## config.mk

```make
export PLATFORM = ihp-sg13g2
export DESIGN_NAME = kws_audio_framer
export DESIGN_NICKNAME = d
export VERILOG_FILES = /design/src/rtl/kws_audio_framer.sv
export SDC_FILE = /design/constraint.sdc
export NUM_CORES = 1
export LEC_CHECK = 0
export ABC_CLOCK_PERIOD_IN_PS = 1800
export BUFFER_PORTS_ARGS = -buffer_cell sg13g2_buf_2
export CAP_MARGIN = 20
export CORE_MARGIN = 22
export CORE_UTILIZATION = 60
export CTS_CLUSTER_DIAMETER = 30
export CTS_CLUSTER_SIZE = 4
export DETAILED_ROUTE_END_ITERATION = 10
export HOLD_SLACK_MARGIN = 0.15
export PLACE_DENSITY = 0.81
export SLEW_MARGIN = 20
export SYNTH_ARGS = -nofsm -noshare
export SYNTH_HDL_FRONTEND = slang
export SYNTH_SLANG_ARGS = --single-unit
```

## constraint.sdc

```tcl
create_clock -name clk -period 1.8 [get_ports clk]
set_input_delay 0.18 -clock clk [delete_from_list [all_inputs] [get_ports clk]]
set_output_delay 0.18 -clock clk [all_outputs]
set_load 0.02 [all_outputs]
```

## src/rtl/kws_audio_framer.sv

```systemverilog
// Audio sample framer for the KWS accelerator: FIFO buffering, frame markers, overflow flag.
// Optional pre-emphasis filter on the write path, enabled by defining KWS_PREEMPH_EN.
module kws_audio_framer #(
  parameter int FIFO_DEPTH = 16,
  parameter int FRAME_LEN  = 256
) (
  input  logic                          clk,
  input  logic                          rst,
  input  logic                          enable,
  input  logic signed [15:0]            in_sample,
  input  logic                          in_valid,
  output logic                          in_ready,
  output logic signed [15:0]            out_sample,
  output logic                          out_valid,
  input  logic                          out_ready,
  output logic                          frame_start,
  output logic                          frame_end,
  output logic                          overflow,
  input  logic                          ovf_clear,
  output logic [$clog2(FIFO_DEPTH):0]   fifo_level
);

  localparam int DATA_W = 16;
  localparam int PTR_W  = $clog2(FIFO_DEPTH);
  localparam int LVL_W  = PTR_W + 1;
  localparam int CNT_W  = (FRAME_LEN > 1) ? $clog2(FRAME_LEN) : 1;
  localparam logic [LVL_W-1:0] LVL_FULL = LVL_W'(FIFO_DEPTH);
  localparam logic [CNT_W-1:0] CNT_LAST = CNT_W'(FRAME_LEN - 1);

  typedef enum logic [1:0] {
    S_IDLE  = 2'd0,
    S_RUN   = 2'd1,
    S_DRAIN = 2'd2
  } state_t;

  state_t                     state_q, state_d;
  logic [PTR_W-1:0]           wr_ptr_q, wr_ptr_d;
  logic [PTR_W-1:0]           rd_ptr_q, rd_ptr_d;
  logic [LVL_W-1:0]           level_q, level_d;
  logic [CNT_W-1:0]           cnt_q, cnt_d;
  logic                       ovf_q, ovf_d;
  logic signed [DATA_W-1:0]   mem_q [FIFO_DEPTH];
  logic signed [DATA_W-1:0]   wr_data;

  logic full, empty, push, pop, start_run;

  assign full      = (level_q == LVL_FULL);
  assign empty     = (level_q == '0);
  assign in_ready  = (state_q == S_RUN) && !full;
  assign out_valid = !empty;
  assign push      = in_valid && in_ready;
  assign pop       = out_valid && out_ready;
  assign start_run = (state_q == S_IDLE) && enable;

`ifdef KWS_PREEMPH_EN
  logic signed [DATA_W-1:0] xprev_q, xprev_d;

  function automatic logic signed [DATA_W-1:0] sat16(input logic signed [17:0] v);
    if (v > 18'sd32767)
      return 16'sh7fff;
    else if (v < -18'sd32768)
      return 16'sh8000;
    else
      return v[15:0];
  endfunction

  // y = x - x_prev + x_prev/32, evaluated with two guard bits before clamping
  function automatic logic signed [DATA_W-1:0] preemph(input logic signed [DATA_W-1:0] x,
                                                       input logic signed [DATA_W-1:0] xp);
    logic signed [17:0] x_w, xp_w, acc;
    x_w  = $signed({{2{x[15]}}, x});
    xp_w = $signed({{2{xp[15]}}, xp});
    acc  = x_w - xp_w + (xp_w >>> 5);
    return sat16(acc);
  endfunction

  assign wr_data = preemph(in_sample, xprev_q);

  always_comb begin
    xprev_d = xprev_q;
    if (start_run)
      xprev_d = '0;
    else if (push)
      xprev_d = in_sample;
  end

  always_ff @(posedge clk) begin
    if (rst)
      xprev_q <= '0;
    else
      xprev_q <= xprev_d;
  end
`else
  assign wr_data = in_sample;
`endif

  always_comb begin
    state_d = state_q;
    case (state_q)
      S_IDLE:  if (enable) state_d = S_RUN;
      S_RUN:   if (!enable) state_d = S_DRAIN;
      S_DRAIN: begin
        if (enable)
          state_d = S_RUN;
        else if (empty)
          state_d = S_IDLE;
      end
      default: state_d = S_IDLE;
    endcase
  end

  always_comb begin
    wr_ptr_d = wr_ptr_q;
    rd_ptr_d = rd_ptr_q;
    level_d  = level_q;
    if (push)
      wr_ptr_d = wr_ptr_q + PTR_W'(1);
    if (pop)
      rd_ptr_d = rd_ptr_q + PTR_W'(1);
    case ({push, pop})
      2'b10:   level_d = level_q + LVL_W'(1);
      2'b01:   level_d = level_q - LVL_W'(1);
      default: level_d = level_q;
    endcase
  end

  always_comb begin
    cnt_d = cnt_q;
    if (start_run)
      cnt_d = '0;
    else if (pop)
      cnt_d = (cnt_q == CNT_LAST) ? '0 : cnt_q + CNT_W'(1);
  end

  // A drop in the same cycle as ovf_clear keeps the flag set
  always_comb begin
    ovf_d = ovf_q;
    if ((state_q == S_RUN) && in_valid && !in_ready)
      ovf_d = 1'b1;
    else if (ovf_clear)
      ovf_d = 1'b0;
  end

  always_ff @(posedge clk) begin
    if (rst) begin
      state_q  <= S_IDLE;
      wr_ptr_q <= '0;
      rd_ptr_q <= '0;
      level_q  <= '0;
      cnt_q    <= '0;
      ovf_q    <= 1'b0;
    end else begin
      state_q  <= state_d;
      wr_ptr_q <= wr_ptr_d;
      rd_ptr_q <= rd_ptr_d;
      level_q  <= level_d;
      cnt_q    <= cnt_d;
      ovf_q    <= ovf_d;
    end
  end

  always_ff @(posedge clk) begin
    if (push)
      mem_q[wr_ptr_q] <= wr_data;
  end

  // Head is masked while empty so stale storage never reaches the accelerator
  assign out_sample  = out_valid ? mem_q[rd_ptr_q] : '0;
  assign frame_start = pop && (cnt_q == '0);
  assign frame_end   = pop && (cnt_q == CNT_LAST);
  assign overflow    = ovf_q;
  assign fifo_level  = level_q;

endmodule

```

# Yosys cells after proc, flatten, opt, wreduce, memory -nomap -nowiden
# Memory sizes are Yosys's and may differ from the RTL's. A register that Yosys moved wholly into a read port is not among the register bits.
# Index checks and enable logic that the tools add are counted.
word_totals:
  reg_bits: 24
  latchBits: 0
  mem_bits_rw: 256
  mem_bits_ro: 0
  input_bits: 22
  n_memories: 1
op_classes:
  addsub: 5
  mul: 0
  n_div: 0
  n_lt_le_gt_ge: 0
  eq_ne: 9
  shifts: 0
  mux: 14
  bitwise_logic: 0
  reduce_logical: 18
memory_table:
  columns: ["name", "words", "word_bits", "read_ports", "rd_ports_with_merged_regs", "wr", "line_no", "source"]
  rows:
  - ["mem_q", 16, 16, 1, 1, 1, "42", "logic signed [DATA_W-1:0] mem_q [FIFO_DEPTH];"]
ops:
  columns: ["operator", "n"]
  rows:
  - ["2-to-1 mux 16 bit", 1]
  - ["one-hot mux 5 bit (2 select lines)", 1]
  - ["adder 4 x 1 -> 4 bit (second input constant)", 2]
  - ["adder 8 x 1 -> 8 bit (second input constant)", 1]
  - ["== test 8 bit (second input constant)", 1]
  - ["logical AND 1 bit", 8]
  - ["zero test 8 bit", 1]
  - ["2-to-1 mux 2 bit", 4]
  - ["2-to-1 mux 4 bit", 2]
  - ["2-to-1 mux 8 bit", 1]
  - ["one-hot mux 2 bit (3 select lines)", 1]
  - ["adder 5 x 1 -> 5 bit (second input constant)", 1]
  - ["== test 5 bit (second input constant)", 1]
  - ["zero test 5 bit", 1]
  - ["subtractor 5 x 1 -> 5 bit (second input constant)", 1]
  - ["== test 2 x 1 -> 1 bit (second input constant)", 2]
  - ["== test 2 bit (second input constant)", 2]
  - ["2-to-1 mux 1 bit", 4]
  - ["!= test 2 bit (second input constant)", 2]
  - ["nonzero test 2 bit", 2]
  - ["zero test 1 bit", 3]
  - ["!= test 3 bit (second input constant)", 1]
  - ["AND reduction 3 bit", 1]
  - ["zero test 2 bit", 1]
  - ["OR reduction 2 bit", 1]

# Depth between registers and ports, before layout
# Gate-level depths: netlist of the first run.
logic_depth:
  ltp_word: 6
  mapped_depth: 9
  ltp_nobuf: 5

# Worst setup path after synthesis of the first run
# OpenSTA, ideal clock, no wires.
synth_timing:
  path_type: "flip-flop to output port"
  start: "reg (tool-made name)"
  end: "out out_sample[11]"
  arrival_ns: 1.157
  path_slack_ns: 0.463
  stages_incl_launch_ff: 5
  path_buffers: 2
  cell_sequence: "dfrbpq_1 -> buf_1 -> buf_1 -> mux4_1 -> and2_1"
synth_rtl:
  columns: ["element", "line_no", "source"]
  rows:
  - ["to (decl)", "13", "output logic signed [15:0] out_sample,"]

# Worst setup path in the final report of the first run
layout_timing:
  start: "reg state_q[0]"
  end: "mem mem_q[0][11]"
layout_between:
  elab_chain_len: 5
layout_lines:
  columns: ["element", "line_no", "source"]
  rows:
  - ["from (decl)", "36", "state_t state_q, state_d;"]
  - ["from (signal assigned)", "153", "state_q <= state_d;"]
  - ["== test 2 x 1 -> 1 bit", "49", "assign in_ready = (state_q == S_RUN) && !full;"]
  - ["logical AND 1 bit", "49", null]
  - ["logical AND 1 bit", "51", "assign push = in_valid && in_ready;"]
  - ["2-to-1 mux 1 bit", "163", "if (push)"]
  - ["2-to-1 mux 1 bit (implied by the code)", "164", "mem_q[wr_ptr_q] <= wr_data;"]
  - ["to (decl)", "42", null]
# No other way between the ends.

==> impl_metrics.toml, run 1 <==
[status]
status = "complete, but fails checks"
violations = "fanout limit"

[detailed_routing]
wire_per_inst_um = 37.6
via_per_inst = 6.34
drt_iter0_markers = 677
num_vias = 8887
drc = 0
routed_wl_um = 52700
antenna_left = 0
firstDrtPassIters = 4

[setup_path]
critical_path.max_fanout = 7
crit_start = "state_q[0]$_SDFFE_PP0P_"
critPathRequiredTime_ns = 2.09
crit_path_end_kind = "register"
arrival_ns = 2.08
r2r_start = "state_q[0]$_SDFFE_PP0P_"
path_class = "reg -> reg"
start_kind = "register"

[timing]
hold_ws_ns = 0.314
setup_viol = 0
skew_ns = 0.0158
hold_viol = 0
min_period_over_period_pct = 99.8
max_slew_margin_pct = 78.8
final_max_slew_viol_count = 0
max_freq_ghz = 0.556
setup_slack_ns = 0.00302
tightest_slew_ns = 0.533
finalSetupTns_ns = 0
fin_crit_ns = 1.80
fanout_violations = 1
rsz0062_at_grt = "true"

[synthesis]
synthDistinctLibCells = 33
yosysSeqAreaShare_pct = 57.4
yosysWarnings = 1
ys_ff_latch = 284
syn_area_per_cell_um2 = 28.1
synthCells = 864
synthFlopType = "dfrbpq_1"
syn-cell-area_um2 = 24200

[floorplan]
pin_count = 48
rows = 52
dieArea_um2 = 60000
start_util_pct = 61.5
taps = 0
fp.dieH_um = 245
die_width_um = 245
core_area_um2 = 39400

[power]
power_density_nw_per_um2 = 737
p_leak_nw = 779
ir_drop_uv = 33000
report.power.total_mw = 24.1

[cts]
ctsHtreeMaxLevel = 4
clock_sinks = 284
tritoncts = "done"
clock_latency_ns = 0.41
numCtsBuffers = 105
cts_max_path_buffers = 3
clk_pin_slew_ns = 0.02
cts-root-buf = "buf_8"

[flow_run]
maxCapViolations = 0

[global_routing]
antenna_found_initial = 0
overflow = 0
grt_pass1_wl_um = 73500
grt_max_degree = 17
grt_usage_pct = 10.6
grt_pass1_vias = 9129

[placed_design]
placed_cell_area_um2 = 26600
hpwl_um = 29500
preCtsSetupSlack_ns = 0.161
gp_congestion = 0.490
io_buffer_count = 47

[cells_and_area]
n_antenna_cell = 0
final_cell_area_um2 = 32700
area_growth_pct = 34.7
drive_above_1_share_pct = 17.7
final.fill_count = 1084
fin_nets = 1366

[min_path]
hold_class = "reg -> reg"
hold_start = "mem_q[14][7]$_DFFE_PP_"
[state kept, by name, summed over array words and instances (netlist names), named ones only]
signal and cells:
rd_ptr_q 4, cnt_q 8, state_q 2, wr_ptr_q 4, fifo_level 5, overflow 1
mem_q 256
[power breakdown]
group / internal (mW) / switching, mW
registers: 8.91 / 0.154
clock network: 9.13 / 3.23
logic: 1.42 / 1.24
total: 19.5 / 4.62
[cell usage in the layout, fill, tap and decap left out, types with 4 or more instances in the layout]
master           n
buf_4           10
nand3_1         12
mux4_1          80
dlygate4sd3_1   22
buf_1           57
nand4_1          6
buf_8           20
dfrbpq_1       281
inv_1           40
xor2_1           9
tiehi          284
nand2_1         12
mux2_1         258
buf_16         114
buf_2           76
a21oi_1          5
nor2_1          28
and2_2           4
nor2b_1         11
and2_1          18
inv_2           17
nor3_1           5
xnor2_1          9
[synth_stat cells (all sizes together) (2+ instances only)]
library cell    n  share of area (%)
xor2            9               0.54
mux4           80                 13
buf            96                5.0
xnor2           9               0.54
nand2          12               0.36
nand3          12               0.45
a21o            3               0.16
nor4            3               0.18
mux2          258                 19
nand2b          2              0.075
nand4           6               0.27
nor3            5               0.19
dfrbpq        284                 57
a21oi           7               0.28
nor2b          12               0.46
inv             6               0.13
o21ai           3               0.11
nor2           28               0.84
and3            2               0.10
and2           22               0.83
[critical path, cell delays in order, from the launching register on]
cell	delay, ns
dfrbpq_1	0.21
nand3b_1	0.17
a21oi_2	0.19
buf_1	0.21
nand3_1	0.49
buf_4	0.24
mux2_1	0.17
[path summary, 6_finish.rpt]
kind,to,slack (ns),cells past startpoint
min reg2reg,mem_q[14][7]$_DFFE_PP_,0.31,1
max reg2reg,mem_q[0][11]$_DFFE_PP_,0.003,6
min,mem_q[14][7]$_DFFE_PP_,0.31,1
max,mem_q[0][11]$_DFFE_PP_,0.003,6
[stage by stage]
step,std cells,utilization [%]
after floorplan,1147,-
after global placement,1207,67.3
after detailed placement,1207,67.3
after CTS,1395,82.3
after global routing,1401,82.8
final,1401,82.8
[layer usage]
metal | up-vias | track usage (%) | wire, µm
Metal5 | - | 0 | 0
Metal3 | 323 | 15.2 | 20500
Metal1 | 4204 | - | -
Metal2 | 4360 | 28.7 | 29700
Metal4 | 0 | 0.222 | 2510
[cell families after synthesis]
group | Yosys count | share of synthesized area, %
compound gates | 13 | 0.554
xor+xnor | 18 | 1.08
buf+inv | 102 | 5.10
flops | 284 | 57.4
mux | 338 | 31.9
other cells | 1 | 0.0299
simple gates | 108 | 3.97
[layout make-up]
cell class                 instances  area (µm²)  share of cell area (%)
sequential                       284       13900                    42.6
multi-input combinational        477        9100                    27.8
clock buffer                     113        5100                    15.6
timing repair buffer             186        2150                    6.57
tie                              284        2060                    6.31
clock inverter                    51         308                   0.944
inverter                           6        32.7                   0.100
[timing repair]
item | in CTS | in global routing
endpoints found under the hold margin | 86 | 0
setup buffers | 2 | 6
hold buffers | 22 | 0
endpoints found under the setup margin | 17 | 17
gates resized for setup | 23 | 16
pin swaps | 0 | 3
(Power assumes the default switching activity.)
==> run 2: changes to the inputs <==
CTS_BUF_LIST = sg13g2_buf_8   (was not set)
==> impl_metrics.toml, run 2 (synthesis gave the netlist of run 1 again) <==
[timing]
setup_viol = 0
rsz0062_at_grt = "false"
max_slew_margin_pct = 82.0
min_period_over_period_pct = 94.2
final_max_slew_viol_count = 0
skew_ns = 0.00928
hold_viol = 0
setup_slack_ns = 0.105
fanout_violations = 1
max_freq_ghz = 0.590
finalSetupTns_ns = 0
fin_crit_ns = 1.70
tightest_slew_ns = 0.450

[detailed_routing]
routed_wl_um = 41800
num_vias = 7910
drt_iter0_markers = 342
wire_per_inst_um = 30.0
antenna_left = 0
drc = 0
firstDrtPassIters = 5
via_per_inst = 5.68

[placed_design]
gp_congestion = 0.490
hpwl_um = 29500
preCtsSetupSlack_ns = 0.161
io_buffer_count = 47

[cts]
clock_sinks = 284
cts-root-buf = "buf_8"
clk_pin_slew_ns = 0.02
clock_latency_ns = 0.34
ctsHtreeMaxLevel = 4
cts_max_path_buffers = 3
numCtsBuffers = 105
tritoncts = "done"

[power]
intPower_mw = 14.9
p_sw_share_pct = 19.3
p_leak_nw = 835
power_density_nw_per_um2 = 616
ir_drop_uv = 7350
combPwrFrac_pct = 13.3
share_seq_of_total_power_pct = 49.0
report.power.total_mw = 18.4
p_sw_mw = 3.56
clockPowerShare_pct = 37.7

[setup_path]
path_class = "reg -> out"
start_kind = "register"
cp_slowest_stage_delay_ns = 0.31
arrival_ns = 1.52
worst-path-buf-inv = 2
critical_path.top_delay_family = "multiplexers"
cp_slowest_cell = "dfrbpq_1"
path_common_cell = "mux4_1"
crit_path_end_kind = "primary output"
critPathRequiredTime_ns = 1.62
critical_path.max_fanout = 8
crit_path_cell_trace = "buf_4, mux4_1, mux4_1, and2_1, buf_2"

[status]
status = "complete, but fails checks"
violations = "fanout limit"

[floorplan]
start_util_pct = 61.5
fp.dieH_um = 245
core_area_um2 = 39400
die_width_um = 245
dieArea_um2 = 60000
taps = 0
rows = 52
pin_count = 48

[global_routing]
grt_usage_pct = 9.21
grt_pass1_vias = 8766
overflow = 0
grt_pass1_wl_um = 64600
grt_max_degree = 17
antenna_found_initial = 0

[cells_and_area]
drive_above_1_share_pct = 17.2
n_antenna_cell = 0
largest_reg_flops = 256
top_register = "mem_q"
final_cell_mix = "284 x tiehi, 282 x dfrbpq_1, 258 x mux2_1, 124 x buf_8, 81 x buf_2"
area_growth_pct = 23.5
final_common_cell = "tiehi"
fin_nets = 1357

[flow_run]
maxCapViolations = 0

[min_path]
hold_class = "in -> reg"
## run 2: cell types whose count changed in the layout (fill, tap and decap cells not counted)
cell	delta
buf_4	+1
dlygate4sd3_1	-2
buf_2	+5
dfrbpq_2	-1
buf_8	+104
buf_1	-3
and2_2	-3
dfrbpq_1	+1
and2_1	+3
buf_16	-114
## run 2: worst reg2reg max path: stages, from the launching register on
cell      delay [ns]
dfrbpq_1        0.20
nand3b_1        0.18
a21oi_2         0.16
buf_1           0.17
nand4_1         0.30
buf_1           0.30
mux2_1          0.20
## run 2: layout make-up
type                    count  area (µm²)
flip-flops and latches    284       13900
fillers                  1452        9490
multi-input cells         477        9090
clock buffers             113        2670
tie cells                 284        2060
repair buffers            177        1870
clock inverters            51         308
inverters                   6        32.7
## run 2: timing repair
item,4_1_cts,5_1_grt
hold buffers,20,0
setup buffers,0,1
endpoints found under the setup margin,16,17
endpoints found under the hold margin,50,0
pin swaps,0,1
gates resized for setup,6,15
## run 2: per-stage QoR
step	hold slack [ns]	instance area (µm²)	instances	utilization (%)
floorplan	0.239	26300	1147	-
global placement	0.293	26600	1207	67.3
detailed placement	0.301	26600	1207	67.3
CTS	0.199	29900	1391	75.7
global route	0.206	29900	1392	75.9
finish	0.222	29900	1392	75.9
## run 2: final timing paths
path	depth (start not counted)	to	startpoint	slack [ns]
max	5	out_sample[10]	register	0.10
min	3	mem_q[11][11]$_DFFE_PP_	in_sample[11]	0.22
max reg2reg	6	mem_q[9][9]$_DFFE_PP_	state_q[1]$_SDFFE_PP0P_	0.18
min reg2reg	1	state_q[0]$_SDFFE_PP0P_	state_q[1]$_SDFFE_PP0P_	0.31
## run 2: layer usage
layer	wire, µm	up-vias	global-route usage, %
Metal1	-	4170	-
Metal5	7	-	0
Metal2	22800	3633	23.2
Metal3	18400	105	14.6
Metal4	641	2	0
## run 2: power by group through the flow
stage / registers (mW) / clock network, mW / logic [mW]
finish: 9.04 / 6.95 / 2.45
global placement: 9.10 / 0 / 2.36
CTS: 9.04 / 6.95 / 2.41
global route: 9.06 / 7.29 / 2.62
floorplan: 9.05 / 0 / 1.64
detailed placement: 9.10 / 0 / 2.37
==> run 3: changes to the inputs <==
ABC_AREA = 1   (was not set)
==> impl_metrics.toml, run 3 <==
[timing]
rsz0062_at_grt = "true"
fin_crit_ns = 1.78
min_period_over_period_pct = 98.7
final_max_slew_viol_count = 0
skew_ns = 0.00728
max_slew_margin_pct = 84.8
tightest_slew_ns = 0.382
fanout_violations = 1
max_freq_ghz = 0.563
hold_viol = 0
setup_viol = 0

[cells_and_area]
utilization_pct = 78.7
fin_nets = 2135
top_register = "mem_q"
final_common_cell = "o21ai_1"
largest_reg_flops = 256
n_antenna_cell = 0
final_cell_area_um2 = 31900
area_growth_pct = 29.4
final_cell_mix = "375 x o21ai_1, 284 x tiehi, 278 x dfrbpq_1, 271 x nand2_1, 171 x inv_1"
drive_above_1_share_pct = 14.0

[setup_path]
crit_path_end_kind = "primary output"
critical_path.max_fanout = 8
r2r_start = "state_q[0]$_SDFFE_PP0P_"
r2r_setup_slack_ns = 0.15
path_class = "reg -> out"
r2r_end = "mem_q[7][1]$_DFFE_PP_"
arrival_ns = 1.60
start_kind = "register"
reg2regPathDepth = 11
critPathRequiredTime_ns = 1.62

[synthesis]
syn_area_per_cell_um2 = 15.7
yosysTopAreaCellShare_pct = 56.5
synthCells = 1566
synthTopCellsByArea = "dfrbpq_1 57%, o21ai_1 14%, nand2_1 8.0%"
ys_ff_latch = 284
synth_common_cells = "375 x o21ai_1, 284 x dfrbpq_1, 271 x nand2_1"
synthFlopType = "dfrbpq_1"
yosysTopAreaCell = "dfrbpq_1"
synth_xor_area_share_pct = 0.177
synth_mux_area_share_pct = 0
synth_most_common_cell = "o21ai_1"
synth_comb_area_leader = "compound AO/OA/AOI/OAI gates"
yosysWarnings = 1
synthDistinctLibCells = 29
synth-simple-area-share_pct = 13.3
syn-cell-area_um2 = 24600
synth-compound-area-share_pct = 22.5
yosysSeqAreaShare_pct = 56.5

[cts]
cts-root-buf = "buf_8"
ctsHtreeMaxLevel = 4
tritoncts = "done"
numCtsBuffers = 105
clk_pin_slew_ns = 0.02
clock_sinks = 284
cts_max_path_buffers = 3
clock_latency_ns = 0.33

[power]
intPower_mw = 15.0
clockPowerShare_pct = 35.5
p_sw_share_pct = 22.9
share_seq_of_total_power_pct = 46.9
p_sw_mw = 4.47
p_leak_nw = 784
ir_drop_uv = 22400
combPwrFrac_pct = 17.5
power_density_nw_per_um2 = 612
report.power.total_mw = 19.5

[global_routing]
grt_pass1_wl_um = 81100
overflow = 0
grt_pass1_vias = 12200
antenna_found_initial = 0
grt_max_degree = 17
grt_usage_pct = 11.2

[min_path]
hold_start = "out_ready"
hold_depth = 6
hold_class = "in -> reg"
hold_end = "cnt_q[4]$_SDFFE_PP0P_"

[detailed_routing]
drc = 0
wire_per_inst_um = 25.0
antenna_left = 0
routed_wl_um = 54200
num_vias = 12900
drt_iter0_markers = 963
via_per_inst = 5.94
firstDrtPassIters = 5

[placed_design]
hpwl_um = 36900
placed_cell_area_um2 = 27700
gp_congestion = 0.522
io_buffer_count = 47

[floorplan]
die_width_um = 247
fp.dieH_um = 247
pin_count = 48
dieArea_um2 = 60800
taps = 0
start_util_pct = 60.8
core_area_um2 = 40500
rows = 53

[status]
violations = "fanout limit"
status = "complete, but fails checks"

[flow_run]
maxCapViolations = 0
-- run 3: cell types whose count changed after synthesis, moves of 80 or more --
cell | before | now
mux2_1 | 258 | 0
nand2_1 | 12 | 271
inv_1 | 6 | 147
mux4_1 | 80 | 0
a21oi_1 | 6 | 170
o21ai_1 | 3 | 375
-- run 3: how the worst max path moves through the flow --
stage,from,to,depth (start not counted)
finish,register,out_sample[6],10
global route,register,out_sample[11],10
CTS,register,out_sample[13],10
detailed placement,register,out_sample[4],9
global placement,register,out_sample[2],10
floorplan,fifo_level[0]$_SDFFE_PP0P_,fifo_level[4]$_SDFFE_PP0P_,13
-- run 3: area by class of cell --
type / count / area, µm²
timing repair buffer: 283 / 3150
clock buffer: 113 / 2670
multi-input combinational: 1007 / 8940
sequential: 284 / 13900
fill: 1564 / 8630
tie: 284 / 2060
inverter: 148 / 849
clock inverter: 44 / 272
-- run 3: kinds of logic after synthesis --
group / Yosys count
AOI/OAI and AO/OA: 592
and+or+nand+nor: 412
DFF: 284
buffers and inverters: 274
xor gates and xnor gates: 3
other: 1
-- run 3: metal layers --
| layer | routed length, µm | GRT usage [%] | up-vias | share of wire (%) |
|---|---|---|---|---|
| Metal3 | 21900 | 17.0 | 670 | 41 |
| Metal2 | 27500 | 28.7 | 5857 | 51 |
| Metal4 | 4580 | 0.421 | 18 | 8.4 |
| Metal1 | - | - | 6314 | - |
| Metal5 | 127 | 0 | - | 0.23 |
-- run 3: power by group through the flow --
stage / sequential (mW) / combinational [mW] / clock [mW]
4_1_cts: 9.15 / 2.93 / 6.90
6_report: 9.16 / 3.42 / 6.93
3_5_place_dp: 9.20 / 2.81 / 0
2_1_floorplan: 9.17 / 1.86 / 0
3_3_place_gp: 9.19 / 2.75 / 0
5_1_grt: 9.18 / 3.68 / 7.23
-- run 3: worst max-delay path: stages (launching register included) --
cell and delay, ns:
dfrbpq_2 0.19, buf_16 0.09, inv_16 0.03, buf_8 0.07, buf_16 0.07, a21oi_1 0.04, o21ai_1 0.06, nand3_1 0.10
and2_1 0.10, a221oi_1 0.32, buf_2 0.20
-- run 3: what timing repair did --
action / 4_1_cts / 5_1_grt
hold buffers: 19 / 0
setup buffers: 1 / 15
hold endpoints to repair: 27 / 0
setup endpoints to repair: 17 / 17
gates resized for setup: 33 / 109
pin swaps: 6 / 34
-- run 3: stage by stage --
stage	hold slack [ns]	TNS (ns)	instances	worst slack [ns]
global route	0.221	-0.368	2163	-0.0468
floorplan	0.241	0	1849	0.443
global placement	0.272	0	1972	0.186
detailed placement	0.281	0	1972	0.110
finish	0.227	0	2163	0.0225
CTS	0.209	-0.279	2149	-0.0474
